`config.mk`:
```
export PLATFORM = ihp-sg13g2
export DESIGN_NAME = alu_multibyte_seq
export DESIGN_NICKNAME = d
export VERILOG_FILES = /design/src/rtl/rat_alu_pkg.sv /design/src/rtl/alu_multibyte_seq.sv
export SDC_FILE = /design/constraint.sdc
export NUM_CORES = 1
export LEC_CHECK = 0
export ABC_AREA = 1
export BUFFER_PORTS_ARGS = -buffer_cell sg13g2_buf_2
export CAP_MARGIN = 30
export CORE_MARGIN = 22
export CORE_UTILIZATION = 30
export CTS_CLUSTER_SIZE = 8
export DETAILED_ROUTE_END_ITERATION = 6
export PLACE_DENSITY = 0.5
export RECOVER_POWER = 25
export SYNTH_ARGS = -nofsm -noshare
export SYNTH_HDL_FRONTEND = slang
export SYNTH_SLANG_ARGS = --single-unit
```
`constraint.sdc`:
```
create_clock -name clk -period 4.3 [get_ports clk]
set_input_delay 0.43 -clock clk [delete_from_list [all_inputs] [get_ports clk]]
set_output_delay 0.43 -clock clk [all_outputs]
set_load 0.01 [all_outputs]
```
`src/rtl/rat_alu_pkg.sv`:
```
// rat_alu_pkg: shared RAT ALU op codes, sequencer state type and op classification helper
// Contents:
//   OP_*            4-bit ALU SEL encodings (ADD=0 ... MOV=14, UNUSED=15)
//   seq_state_t     sequencer states IDLE, RUN, DONE
//   is_right_shift  true for ops that walk the bytes from the top down
package rat_alu_pkg;
    localparam logic [3:0] OP_ADD    = 4'd0;
    localparam logic [3:0] OP_ADDC   = 4'd1;
    localparam logic [3:0] OP_SUB    = 4'd2;
    localparam logic [3:0] OP_SUBC   = 4'd3;
    localparam logic [3:0] OP_CMP    = 4'd4;
    localparam logic [3:0] OP_AND    = 4'd5;
    localparam logic [3:0] OP_OR     = 4'd6;
    localparam logic [3:0] OP_EXOR   = 4'd7;
    localparam logic [3:0] OP_TEST   = 4'd8;
    localparam logic [3:0] OP_LSL    = 4'd9;
    localparam logic [3:0] OP_LSR    = 4'd10;
    localparam logic [3:0] OP_ROL    = 4'd11;
    localparam logic [3:0] OP_ROR    = 4'd12;
    localparam logic [3:0] OP_ASR    = 4'd13;
    localparam logic [3:0] OP_MOV    = 4'd14;
    localparam logic [3:0] OP_UNUSED = 4'd15;

    typedef enum logic [1:0] {IDLE, RUN, DONE} seq_state_t;

    function automatic logic is_right_shift(input logic [3:0] op);
        return op inside {OP_LSR, OP_ROR, OP_ASR};
    endfunction
endpackage

```
`src/rtl/alu_multibyte_seq.sv`:
```
// alu_multibyte_seq: runs an external 8-bit RAT ALU over NBYTES-wide operands, one byte per clock
// Ports:
//   clk, rst                     clock (rising edge), asynchronous active-high reset
//   start, op, a_in, b_in, cin_in  request and operands, sampled only in IDLE
//   busy, done, err              status; done/err are one-cycle pulses
//   result, c, z                 registered word result and flags
//   alu_sel, alu_a, alu_b, alu_cin  drive the ALU (zero outside RUN)
//   alu_result, alu_c, alu_z     combinational ALU outputs
module alu_multibyte_seq
    import rat_alu_pkg::*;
#(
    parameter int NBYTES = 2,
    localparam int W = 8 * NBYTES,
    localparam int IW = $clog2(NBYTES)
) (
    input  logic         clk,
    input  logic         rst,
    input  logic         start,
    input  logic [3:0]   op,
    input  logic [W-1:0] a_in,
    input  logic [W-1:0] b_in,
    input  logic         cin_in,
    output logic         busy,
    output logic         done,
    output logic         err,
    output logic [W-1:0] result,
    output logic         c,
    output logic         z,
    output logic [3:0]   alu_sel,
    output logic [7:0]   alu_a,
    output logic [7:0]   alu_b,
    output logic         alu_cin,
    input  logic [7:0]   alu_result,
    input  logic         alu_c,
    input  logic         alu_z
);
    seq_state_t   state, state_nx;
    logic [W-1:0] a_r, b_r, temp, temp_nx;
    logic [3:0]   op_r;
    logic [IW-1:0] idx;
    logic         cy, zacc, right, first, last, accept;

    assign accept = state == IDLE && start;
    assign right  = is_right_shift(op_r);
    assign first  = right ? idx == IW'(NBYTES - 1) : idx == '0;
    assign last   = right ? idx == '0 : idx == IW'(NBYTES - 1);
    assign busy   = state != IDLE;
    assign done   = state == DONE;

    always_ff @(posedge clk or posedge rst) begin
        if (rst) state <= IDLE;
        else     state <= state_nx;
    end

    always_comb begin
        state_nx = state == IDLE ? (start ? (op == OP_UNUSED ? DONE : RUN) : IDLE)
                 : state == RUN  ? (last ? DONE : RUN)
                 : IDLE;
    end

    // Byte-level SEL: the first byte of a chained op uses the carry-less form,
    // rotates reuse the shift SELs with the wrap-around bit preloaded into cy.
    always_comb begin
        alu_sel = '0;
        alu_a   = '0;
        alu_b   = '0;
        alu_cin = 1'b0;
        temp_nx = temp;
        temp_nx[{idx, 3'b000} +: 8] = alu_result;
        if (state == RUN) begin
            alu_a   = a_r[{idx, 3'b000} +: 8];
            alu_b   = b_r[{idx, 3'b000} +: 8];
            alu_cin = cy;
            case (op_r)
                OP_ADD:         alu_sel = first ? OP_ADD : OP_ADDC;
                OP_SUB, OP_CMP: alu_sel = first ? OP_SUB : OP_SUBC;
                OP_ROL:         alu_sel = OP_LSL;
                OP_ROR:         alu_sel = OP_LSR;
                OP_ASR:         alu_sel = first ? OP_ASR : OP_LSR;
                default:        alu_sel = op_r;
            endcase
        end
    end

    always_ff @(posedge clk or posedge rst) begin
        if (rst) begin
            a_r    <= '0;
            b_r    <= '0;
            op_r   <= '0;
            temp   <= '0;
            idx    <= '0;
            cy     <= 1'b0;
            zacc   <= 1'b0;
            err    <= 1'b0;
            result <= '0;
            c      <= 1'b0;
            z      <= 1'b0;
        end else begin
            err <= accept && op == OP_UNUSED;
            if (accept && op != OP_UNUSED) begin
                a_r  <= a_in;
                b_r  <= b_in;
                op_r <= op;
                idx  <= is_right_shift(op) ? IW'(NBYTES - 1) : '0;
                zacc <= 1'b1;
                cy   <= op == OP_ROL ? a_in[W-1] : op == OP_ROR ? a_in[0] : cin_in;
            end
            if (state == RUN) begin
                temp <= temp_nx;
                cy   <= alu_c;
                zacc <= zacc & alu_z;
                idx  <= right ? idx - IW'(1) : idx + IW'(1);
                if (last) begin
                    c <= alu_c;
                    z <= zacc & alu_z;
                    if (!(op_r inside {OP_CMP, OP_TEST})) result <= temp_nx;
                end
            end
        end
    end
endmodule

```
# --- Word level (Yosys, flattened, before mapping) ---
# Cells that the tools add are included.
op_classes:
  n_addsub: 3
  mul: 0
  n_div: 0
  order_cmp: 0
  eq_ne: 15
  shifts: 4
  n_mux: 26
  bitwise_logic: 3
  reduce_logical: 13
op_table:
  columns: ["operator", "count"]
  rows:
  - ["$eq 4x4->1 const B", 10]
  - ["$shiftx 16x5->8", 2]
  - ["$pmux 4 s5", 1]
  - ["$bwmux 16", 1]
  - ["$mux 8", 2]
  - ["$shift 8x6->16 const A", 1]
  - ["$shiftx 8x6->16", 1]
  - ["$mux 1", 15]
  - ["$mux 2", 5]
  - ["$neg 4->6", 1]
  - ["$reduce_bool 2->1", 3]
  - ["$reduce_bool 3->1", 2]
  - ["$eq 4x2->1 const B", 1]
  - ["$eq 4x3->1 const B", 1]
  - ["$logic_not 4->1", 1]
  - ["$mux 4", 1]
  - ["$ne 4x4->1 const B", 1]
  - ["$logic_and 1x1->1", 3]
  - ["$mux 3", 1]
  - ["$reduce_and 3->1", 1]
  - ["$eq 2x1->1 const B", 1]
  - ["$eq 2x2->1 const B", 1]
  - ["$logic_not 2->1", 1]
  - ["$not 1->1", 2]
  - ["other kinds (5)", 5]
totals:
  register_bits: 76
  latch_bits: 0
  mem_bits_rw: 0
  rom_bits: 0
  input_bits: 50
  output_inout_bits: 42
  n_memories: 0

# --- Logic depth before layout (Yosys ltp) ---
# Gate-level depths: netlist of run 1.
depth:
  ltp_word: 6
  ltp_mapped: 11
  mapped_depth_nobuf: 9

# --- Worst setup path before layout of run 1 ---
# No wires, ideal clock.
synth_timing:
  path_type: "reg2out"
  start: "register op_r[1]"
  end: "output port alu_sel[0]"
  arrival_ns: 0.827
  required_ns: 3.870
  slack_ns: 3.043
  stages_incl_launch_ff: 9
  path_cell_list: "dfrbpq_1 -> inv_4 -> nor2_1 -> nand2_1 -> nand2_1 -> nand2_2 -> nand2_2 -> nand2_1 -> o21ai_1"
synth_between:
  elab_chain_cells: 6
  word_cells_on_any_way: 15
  cone_classes: "eq/ne: 6; mux: 6; reduce/logical: 3"
synth_lines:
  columns: ["item", "line_no", "source"]
  rows:
  - ["from (decl)", "alu_multibyte_seq.sv:39", "logic [3:0] op_r;"]
  - ["from (signal assigned)", "alu_multibyte_seq.sv:103", "op_r <= op;"]
  - ["$eq 4x4->1 (on tied branches)", "rat_alu_pkg.sv:27, alu_multibyte_seq.sv:74", null]
  - ["$reduce_bool 3->1", "rat_alu_pkg.sv:27", "return op inside {OP_LSR, OP_ROR, OP_ASR};"]
  - ["$mux 1", "alu_multibyte_seq.sv:45", "assign first = right ? idx == IW'(NBYTES - 1) : idx == '0;"]
  - ["$mux 3 or $mux 1 (tied branches)", "alu_multibyte_seq.sv:79, alu_multibyte_seq.sv:75, alu_multibyte_seq.sv:76", null]
  - ["$pmux 4 s5 (*)", "alu_multibyte_seq.sv:74", "case (op_r)"]
  - ["$mux 4 (*)", "alu_multibyte_seq.sv:70", "if (state == RUN) begin"]
  - ["to (decl)", "alu_multibyte_seq.sv:29", "output logic [3:0] alu_sel,"]
# Every way passes the cells marked *; elsewhere a longest branch is shown, timed or not.

# --- Worst setup path in the final report of run 1 ---
layout_timing:
  start: "register state[0]"
  end: "output port alu_b[5]"
layout_between:
  elab_chain_cells: 2
layout_lines:
  columns: ["item", "line_no", "source"]
  rows:
  - ["from (decl)", "alu_multibyte_seq.sv:37", "seq_state_t state, state_nx;"]
  - ["from (signal assigned)", "alu_multibyte_seq.sv:52", "else state <= state_nx;"]
  - ["$eq 2x1->1", "alu_multibyte_seq.sv:70", null]
  - ["$mux 8", "alu_multibyte_seq.sv:70", null]
  - ["to (decl)", "alu_multibyte_seq.sv:31", "output logic [7:0] alu_b,"]
# Every way passes these cells.

==> qor.yml, run 1 <==
route:
  first_pass_iters: 4
  num_vias: 3083
  ant_nets: 0
  drcViolationCount: 0
  first_iter_violations: 151
  drt-total-wl_um: 14050
  via_per_inst: 5.605
  wl_per_cell_um: 25.54
yosys:
  synth_top_cell_area_share_pct: 55.21
  yosysWarningCount: 1
  ys_ff_latch: 76
  avgSynthCellArea_um2: 16.13
  ys_seq_area_share_pct: 55.21
  synth_area_leader_cell: "dfrbpq_1"
  synth_xor_area_share_pct: 0
  yosys-top-cells-area: "dfrbpq_1, o21ai_1, nand2_1, mux2_1, nand2_2"
  synthCells: 418
  synth_comb_area_leader: "simple AND/OR/NAND/NOR gates"
  muxShareOfSynthArea_pct: 4.305
  synth.distinct_cells: 21
  syn-cell-area_um2: 6744
  synth_fp_nets: 468
  synth_compound_gate_area_share_pct: 13.10
  synthSimpleGateAreaFrac_pct: 19.72
cells_and_area:
  num-fill-cells: 1417
  fin_nets: 598
  area_growth_pct: 24.70
  final_cell_mix: "buf_2, nand2_1, dfrbpq_1, o21ai_1, inv_1"
  layout.cells.non_filler: 550
  diodes: 0
  mostFrequentLayoutCell: "buf_2"
  design_area_um2: 8410
  drive_above_1_share_pct: 24.36
timing:
  finalCritPeriodShare_pct: 46.95
  setup_viol: 0
  drv_fanout: 1
  tightest_slew_ns: 0.2693
  finalCriticalPeriod_ns: 2.019
  hold_viol_final: 0
  rsz0062_at_grt: "false"
  relSlewSlack_pct: 89.26
  fmax_mhz: 495.3
  slew_violations: 0
  fin_tns_setup_ns: 0
  whs_ns: 0.2838
  fin_worst_skew_ns: 0.007079
setup_path:
  critPathMaxStageDelay_ns: 0.22
  crit_arrival_ns: 1.59
  worst-setup-path-type: "reg2out"
  cp-start-kind: "register"
  path_cells: "inv_1 > nor2_1 > buf_1 > buf_1 > buf_1 > o21ai_1 > a21oi_1 > buf_2"
  crit_fanout: 8
  slowest_stage: "buf_1"
  reg2reg_depth: 8
  cp.required_ns: 3.87
  critPathMostFrequentCell: "buf_1"
  crit_path_end_kind: "primary output"
place:
  io_buffers: 91
  dp_hpwl_um: 11490
  place_inst: 529
  routabilityCongestion: 0.5512
  placed_area_um2: 7639
floorplanning:
  die_area_um2: 37610
  pin_count: 92
  start_util_pct: 30.55
  fp.dieH_um: 193.9
  core_area_um2: 22080
  num_tap_cells: 0
  rows: 39
  die_w_um: 193.9
power_and_ir_drop:
  p_total_uw: 3262
  ir_drop_mv: 4.513
  p_per_area_nw_per_um2: 387.9
  p_leak_uw: 0.9043
run_status:
  violations: "fanout limit"
  status: "finished, violations left"
job:
  maxCapViolations: 0
global_route:
  grt-ovfl-total: 0
  grt_pass1_wl_um: 21680
  grt_pass1_vias: 3321
  grt_max_degree: 17
  track_usage_pct: 5.245
  antenna_found_initial: 0
clocking:
  cts_buffers: 17
  clock-sinks: 76
  cts_buffer_depth: 2
  cts_hold_buf: 0
  clk_latency_ns: 0.29
  h-tree-depth: 4
  tritoncts: "done"
  cts_setup_buffers: 0
  clkTransAtPathRegs_ns: 0.03
  postCtsResizedCells: 0
  clk_root_buffer_cell: "buf_8"
hold_path:
  worstHoldPathCells: 2
  hp-class: "reg2reg"
[critical path: cells and delay by family, from the launching register on]
family | cells | cell delay (ns)
AO/OA/AOI/OAI | 2 | 0.17
AND/OR/NAND/NOR | 1 | 0.20
flip-flops | 1 | 0.18
buffers and inverters | 5 | 0.77
[layer usage]
metal,vias to the layer above,global-route usage [%],wire [µm]
Metal1,1686,-,-
Metal2,1363,11.84,6812
Metal3,34,9.378,7057
Metal4,0,0,175
Metal5,-,0,0
[layout make-up]
type	instances	area, µm²	area share (%)
flip-flops and latches	76	3723	44.27
clock inverters	4	21.77	0.2589
multi-input cells	271	2504	29.77
repair buffers	136	1152	13.70
clock buffers	17	749.3	8.910
inverters	46	259.5	3.085
[Yosys cell counts]
cell,count
nand3_1,9
nand3b_1,2
a21oi_1,25
o21ai_1,71
inv_2,2
nand2_2,22
a21o_1,1
buf_8,3
inv_1,43
inv_4,1
nand2b_1,4
nor2_1,17
nor2_2,1
buf_2,7
nor2b_1,4
nand4_1,16
buf_4,2
mux2_1,16
nand2_1,83
dfrbpq_1,76
buf_1,13
[path summary, 6_finish.rpt]
check	from	to	slack [ns]
max in group asynchronous	rst	b_r[0]	3.12
min reg2reg	result[9]	result[9]	0.28
min	result[9]	result[9]	0.28
min in group asynchronous	rst	result[15]	0.48
max reg2reg	state[1]	b_r[13]	2.72
max	state[0]	alu_b[5]	2.28
[sequential cells by signal, summed over array words and instances, names as in the netlist]
name	flops
result	16
a_r	16
state	2
b_r	16
op_r	4
c	1
zacc	1
z	1
err	1
cy	1
idx	1
temp	16
[power breakdown]
part	internal [µW]	switching, µW
Clock	558	232
Combinational	375	575
Sequential	1420	99.4
[stage by stage]
step	worst slack, ns	util, %
finish	2.281	38.09
CTS	2.237	38.09
floorplan	2.341	-
global route	2.055	38.09
detailed placement	2.471	34.60
global placement	2.538	34.60
[cells by family after synthesis]
group,Yosys count
and+or+nand+nor,158
AOI/OAI and AO/OA,97
DFF,76
buffers and inverters,71
muxes,16
No activity file was read; power rests on OpenSTA's default activity.
==> run 2: changes to the inputs <==
Settings changed: PLACE_DENSITY 0.5 to 0.51.
Clock period 4.3 ns to 1.8 ns, I/O delays scaled along.
==> run 2 against run 1 <==
The flow still finishes with violations (fanout limit). Sequential share of layout area decreased by 0.38 points. Die area unchanged. Routed wire length is 3.1% higher. Clock-buffer cell count stayed put. Via count increased by 1.6%. Clock skew increased by 0.0094 ns. First-iteration DRC count decreased by 44%. Design area rose by 0.86%. Sequential power grew 140%. Global-route usage up 0.12 points. Combinational power up 150%. Worst hold slack got worse by 0.23 ns. Largest power group unchanged. Highest routed layer unchanged.
==> qor.yml, run 2 (same netlist as run 1, synthesis figures left out) <==
floorplanning:
  die_w_um: 193.9  # unchanged
  rows: 39  # unchanged
  die_area_um2: 37610  # unchanged
  num_tap_cells: 0  # unchanged
  start_util_pct: 30.55  # unchanged
  pin_count: 92  # unchanged
  core_area_um2: 22080  # unchanged
  fp.dieH_um: 193.9  # unchanged
clocking:
  cts_setup_buffers: 0  # unchanged
  cts_buffers: 17  # unchanged
  clk_latency_ns: 0.30  # about the same
  postCtsResizedCells: 0  # unchanged
  h-tree-depth: 4  # unchanged
  clkTransAtPathRegs_ns: 0.03  # about the same
  clk_root_buffer_cell: "buf_8"
  tritoncts: "done"
  cts_hold_buf: 0  # unchanged
  cts_buffer_depth: 2  # unchanged
  clock-sinks: 76  # unchanged
route:
  first_iter_violations: 84  # -44%
  drcViolationCount: 0  # unchanged
  wl_metal3_um: 6783  # -3.9%
  first_pass_iters: 4  # unchanged
  wirelength_metal2_um: 7554  # +11%
  drt-total-wl_um: 14480  # +3.1%
  num_vias: 3133  # +1.6%
  wl_per_cell_um: 26.04  # +2.0%
  ant_nets: 0  # unchanged
  wl_metal4_um: 142  # -19%
  via_per_inst: 5.635  # +0.53%
cells_and_area:
  fin_nets: 604  # +1.0%
  mostFrequentLayoutCell: "buf_2"
  drive_above_1_share_pct: 25.36  # +1.0 points
  diodes: 0  # unchanged
  area_growth_pct: 25.77
  num-fill-cells: 1419  # +0.14%
  final_util_pct: 38.42  # +0.33 points
  final_cell_mix: "buf_2, nand2_1, dfrbpq_1, o21ai_1, inv_1"
timing:
  setup_viol: 0  # unchanged
  finalCritPeriodShare_pct: 86.69
  hold_viol_final: 0  # unchanged
  slew_violations: 0  # unchanged
  drv_fanout: 1  # unchanged
  rsz0062_at_grt: "false"
  fin_tns_setup_ns: 0  # unchanged
  tightest_slew_ns: 0.3977  # +0.1283 ns
  finalCriticalPeriod_ns: 1.560
  relSlewSlack_pct: 84.14  # -5.1 points
  fmax_mhz: 640.9
  fin_worst_skew_ns: 0.01645  # +0.009372 ns
power_and_ir_drop:
  p_leak_uw: 0.8989  # -0.60%
  p_per_area_nw_per_um2: 928.5  # +140%
  ir_drop_mv: 70.47  # +1500%
global_route:
  grt_pass1_vias: 3456  # +4.1%
  grt_max_degree: 17  # unchanged
  track_usage_pct: 5.369  # +0.12 points
  grt_pass1_wl_um: 22380  # +3.2%
  antenna_found_initial: 0  # unchanged
  grt-ovfl-total: 0  # unchanged
setup_path:
  crit_arrival_ns: 1.38  # -0.21 ns
  cp-start-kind: "register"
  crit_fanout: 8  # unchanged
  worst-setup-path-type: "reg2out"
  crit_path_end_kind: "primary output"
  cp.required_ns: 1.62  # -2.25 ns
place:
  io_buffers: 91  # unchanged
  dp_hpwl_um: 11630  # +1.3%
  routabilityCongestion: 0.5518  # +0.11%
hold_path:
  hp-class: "in2reg"
run_status:
  status: "finished, violations left"
  violations: "fanout limit"
job:
  maxCapViolations: 0  # unchanged
==> run 2: cell count changes in the layout (fill, tap and decap cells not counted), sizes merged <==
cell / previous run / this run
buf: 153 / 159
==> run 2: where the power goes <==
part	switching, µW	internal [µW]
Combinational	1400	936
Sequential	242	3400
Clock	567	1340
==> run 2: cell type report <==
type                       instances  area (µm²)  share of cell area [%]
clock buffer                      17       749.3                   8.834
timing repair buffer             142        1221                   14.40
multi-input combinational        271        2508                   29.56
sequential                        76        3723                   43.89
inverter                          46       259.5                   3.059
clock inverter                     4       21.77                  0.2567
==> run 2: worst paths after layout <==
| path | startpoint | end | slack [ns] | depth (start not counted) |
|---|---|---|---|---|
| worst max-delay path | idx | alu_a[1] | 0.24 | 7 |
| worst min register to register | result[9] | result[9] | 0.28 | 2 |
| min in group asynchronous | rst | temp[15] | 0.24 | 2 |
| worst min-delay path | b_in[7] | b_r[7] | 0.06 | 3 |
| max in group asynchronous | rst | a_r[14] | 1.01 | 4 |
| worst max register to register | state[1] | a_r[5] | 0.35 | 7 |
==> run 2: worst max-delay path, cell delays in order, from the launching register on <==
cell	delay (ns)
dfrbpq_1	0.22
inv_2	0.09
buf_2	0.14
buf_1	0.16
buf_1	0.19
o21ai_1	0.08
a21oi_1	0.09
buf_2	0.11
==> run 2: routing by layer <==
metal / vias up / GRT usage, % / share of wire [%]
Metal1: 1703 / - / -
Metal2: 1394 / 12.80 / 52
Metal3: 36 / 9.079 / 47
Metal4: 0 / 0 / 0.98
Metal5: - / 0 / 0
==> run 2: stage by stage <==
| step | cell area (µm²) | power, µW | hold slack (ns) | setup slack, ns | cells |
|---|---|---|---|---|---|
| finish | 8482 | 7876 | 0.05751 | 0.2396 | 556 |
| global route | 8482 | 8344 | 0.02181 | 0.05036 | 556 |
| CTS | 8481 | 7951 | 0.03599 | 0.1484 | 556 |
| detailed placement | 7709 | 6018 | 0.2793 | 0.3576 | 535 |
| global placement | 7709 | 5990 | 0.2763 | 0.4207 | 535 |
| floorplan | 6744 | 5182 | 0.2680 | 0.09096 | 418 |
==> run 3: changes to the inputs <==
Settings changed: PLACE_DENSITY 0.51 to 0.5.
Clock period 1.8 ns to 1.7 ns, I/O delays scaled along.
==> run 3 against run 2 <==
The run still ends with fanout limit unresolved. Final cell count is 0.54% higher. Clock power is 6% higher. Register-to-register slack worse by 0.02 ns. Power is 5.9% higher. Via count is 0.29% lower. Setup slack worse by 0.078 ns. Critical path depth is 1 higher. First-iteration DRC count is 79% higher. Clock skew is 0.0096 ns lower. Largest power group unchanged. Highest routed layer unchanged.
==> qor.yml, run 3 (same netlist as run 1, synthesis figures left out) <==
run_status:
  status: "finished, violations left"
  violations: "fanout limit"
global_route:
  grt-ovfl-total: 0  # unchanged
  use_metal4_pct: 0  # unchanged
  grt_pass1_vias: 3400  # -1.6%
  antenna_found_initial: 0  # unchanged
  grt_pass1_wl_um: 22160  # -0.97%
  use_metal3_pct: 9.509  # +0.43 points
  use_metal2_pct: 12.23  # -0.57 points
  track_usage_pct: 5.366  # about the same
  grt_max_degree: 17  # unchanged
  busiest_layer: "Metal2"
hold_path:
  hp-class: "in2reg"
route:
  first_pass_iters: 4  # unchanged
  wirelength_metal2_um: 7298  # -3.4%
  via_per_inst: 5.589  # -0.82%
  wl_metal4_um: 215  # +51%
  drcViolationCount: 0  # unchanged
  wl_per_cell_um: 26.00  # -0.17%
  num_vias: 3124  # -0.29%
  wl_metal3_um: 7020  # +3.5%
  drt-total-wl_um: 14530  # +0.37%
  ant_nets: 0  # unchanged
  first_iter_violations: 150  # +79%
clocking:
  clk_latency_ns: 0.29  # about the same
  clk_root_buffer_cell: "buf_8"
  cts_buffer_depth: 2  # unchanged
  clock-sinks: 76  # unchanged
  clkTransAtPathRegs_ns: 0.03  # about the same
  cts_hold_buf: 0  # unchanged
  tritoncts: "done"
  h-tree-depth: 4  # unchanged
  cts_setup_buffers: 0  # unchanged
  cts_buffers: 17  # unchanged
timing:
  finalCritPeriodShare_pct: 90.48
  setup_viol: 0  # unchanged
  whs_ns: 0.04197  # -0.01555 ns
  slew_violations: 0  # unchanged
  tightest_slew_ns: 0.2886  # -0.1091 ns
  fmax_mhz: 650.2
  drv_fanout: 1  # unchanged
  fin_worst_skew_ns: 0.006860  # -0.009592 ns
  fin_ws_ns: 0.1619  # -0.07770 ns
  rsz0062_at_grt: "true"
  relSlewSlack_pct: 88.49  # +4.3 points
  hold_viol_final: 0  # unchanged
  finalCriticalPeriod_ns: 1.538
cells_and_area:
  final_cell_mix: "buf_2, nand2_1, dfrbpq_1, o21ai_1"
  diodes: 0  # unchanged
  mostFrequentLayoutCell: "buf_2"
  area_growth_pct: 26.20
  drive_above_1_share_pct: 25.40  # +0.043 points
  fin_nets: 607  # +0.50%
setup_path:
  cp-start-kind: "register"
  crit_fanout: 6  # -2
  cp.required_ns: 1.53  # -0.09 ns
  reg2reg_depth: 8  # +1
  ff2ff_setup_slack_ns: 0.33  # -0.02 ns
  worst-setup-path-type: "reg2out"
  crit_arrival_ns: 1.37  # about the same
  crit_path_end_kind: "primary output"
  critPathCapture: "alu_sel[0]"
  rr_startpoint: "state[1]"
  critPathLaunch: "op_r[1]"
  reg2reg_to: "a_r[5]"
power_and_ir_drop:
  ir_drop_mv: 8.605  # -88%
  p_per_area_nw_per_um2: 979.9  # +5.5%
  p_leak_uw: 0.8943  # -0.51%
floorplanning:
  rows: 39  # unchanged
  num_tap_cells: 0  # unchanged
  die_w_um: 193.9  # unchanged
  start_util_pct: 30.55  # unchanged
  pin_count: 92  # unchanged
  fp.dieH_um: 193.9  # unchanged
  die_area_um2: 37610  # unchanged
  core_area_um2: 22080  # unchanged
place:
  io_buffers: 91  # unchanged
  dp_hpwl_um: 11690  # +0.51%
  routabilityCongestion: 0.5549  # +0.56%
  post-place-ws_ns: 0.2796  # -0.07799 ns
job:
  maxCapViolations: 0  # unchanged
-- run 3: cell count changes in the layout (fill, tap and decap cells not counted) --
cell,previous run,this run
buf_1,45,47
buf_4,0,1
-- run 3: report_power, final --
group | internal [µW] | switching, µW
registers | 3600 | 260
logic | 1000 | 1470
clock network | 1410 | 595
-- run 3: what timing repair did --
item | 4_1_cts | 5_1_grt
gates resized for setup | 1 | 1
gates cloned | 0 | 0
setup endpoints to repair | 10 | 12
endpoints found under the hold margin | 0 | 0
-- run 3: through the flow --
| step | setup TNS, ns | total power (µW) | area [µm²] | util (%) | cells |
|---|---|---|---|---|---|
| after floorplan | 0 | 5487 | 6744 | - | 418 |
| after global placement | 0 | 6352 | 7735 | 35.03 | 538 |
| after detailed placement | 0 | 6390 | 7735 | 35.03 | 538 |
| after CTS | 0 | 8434 | 8508 | 38.54 | 559 |
| after global routing | -0.001208 | 8844 | 8511 | 38.55 | 559 |
| final | 0 | 8341 | 8511 | 38.55 | 559 |
-- run 3: worst min-delay path by stage --
| stage | from | cells after the start | slack (ns) | endpoint |
|---|---|---|---|---|
| 2_1_floorplan | temp[5] | 2 | 0.27 | temp[5] |
| 3_3_place_gp | result[0] | 2 | 0.28 | result[0] |
| 3_5_place_dp | result[9] | 2 | 0.28 | result[9] |
| 4_1_cts | b_in[3] | 3 | 0.02 | b_r[3] |
| 5_1_grt | a_in[7] | 3 | 0.02 | a_r[7] |
| 6_report | b_in[3] | 3 | 0.04 | b_r[3] |
-- run 3: critical path, cell delays in order, from the launching register on --
cell,delay (ns)
dfrbpq_1,0.22
inv_4,0.04
nand3_1,0.16
nand2_1,0.09
nand2_2,0.05
nand2_2,0.06
nand2_1,0.19
o21ai_1,0.14
buf_2,0.12
-- run 3: layout make-up --
| cell class | count | area, µm² |
|---|---|---|
| clock buffer | 17 | 749.3 |
| clock inverter | 4 | 21.77 |
| fill | 1432 | 13570 |
| inverter | 46 | 259.5 |
| multi-input combinational | 271 | 2508 |
| sequential | 76 | 3723 |
| timing repair buffer | 145 | 1250 |
-- run 3: metal layers --
metal / part of all wire, % / vias to the layer above
Metal1: - / 1707
Metal2: 50 / 1387
Metal3: 48 / 30
Metal4: 1.5 / 0
Metal5: 0 / -
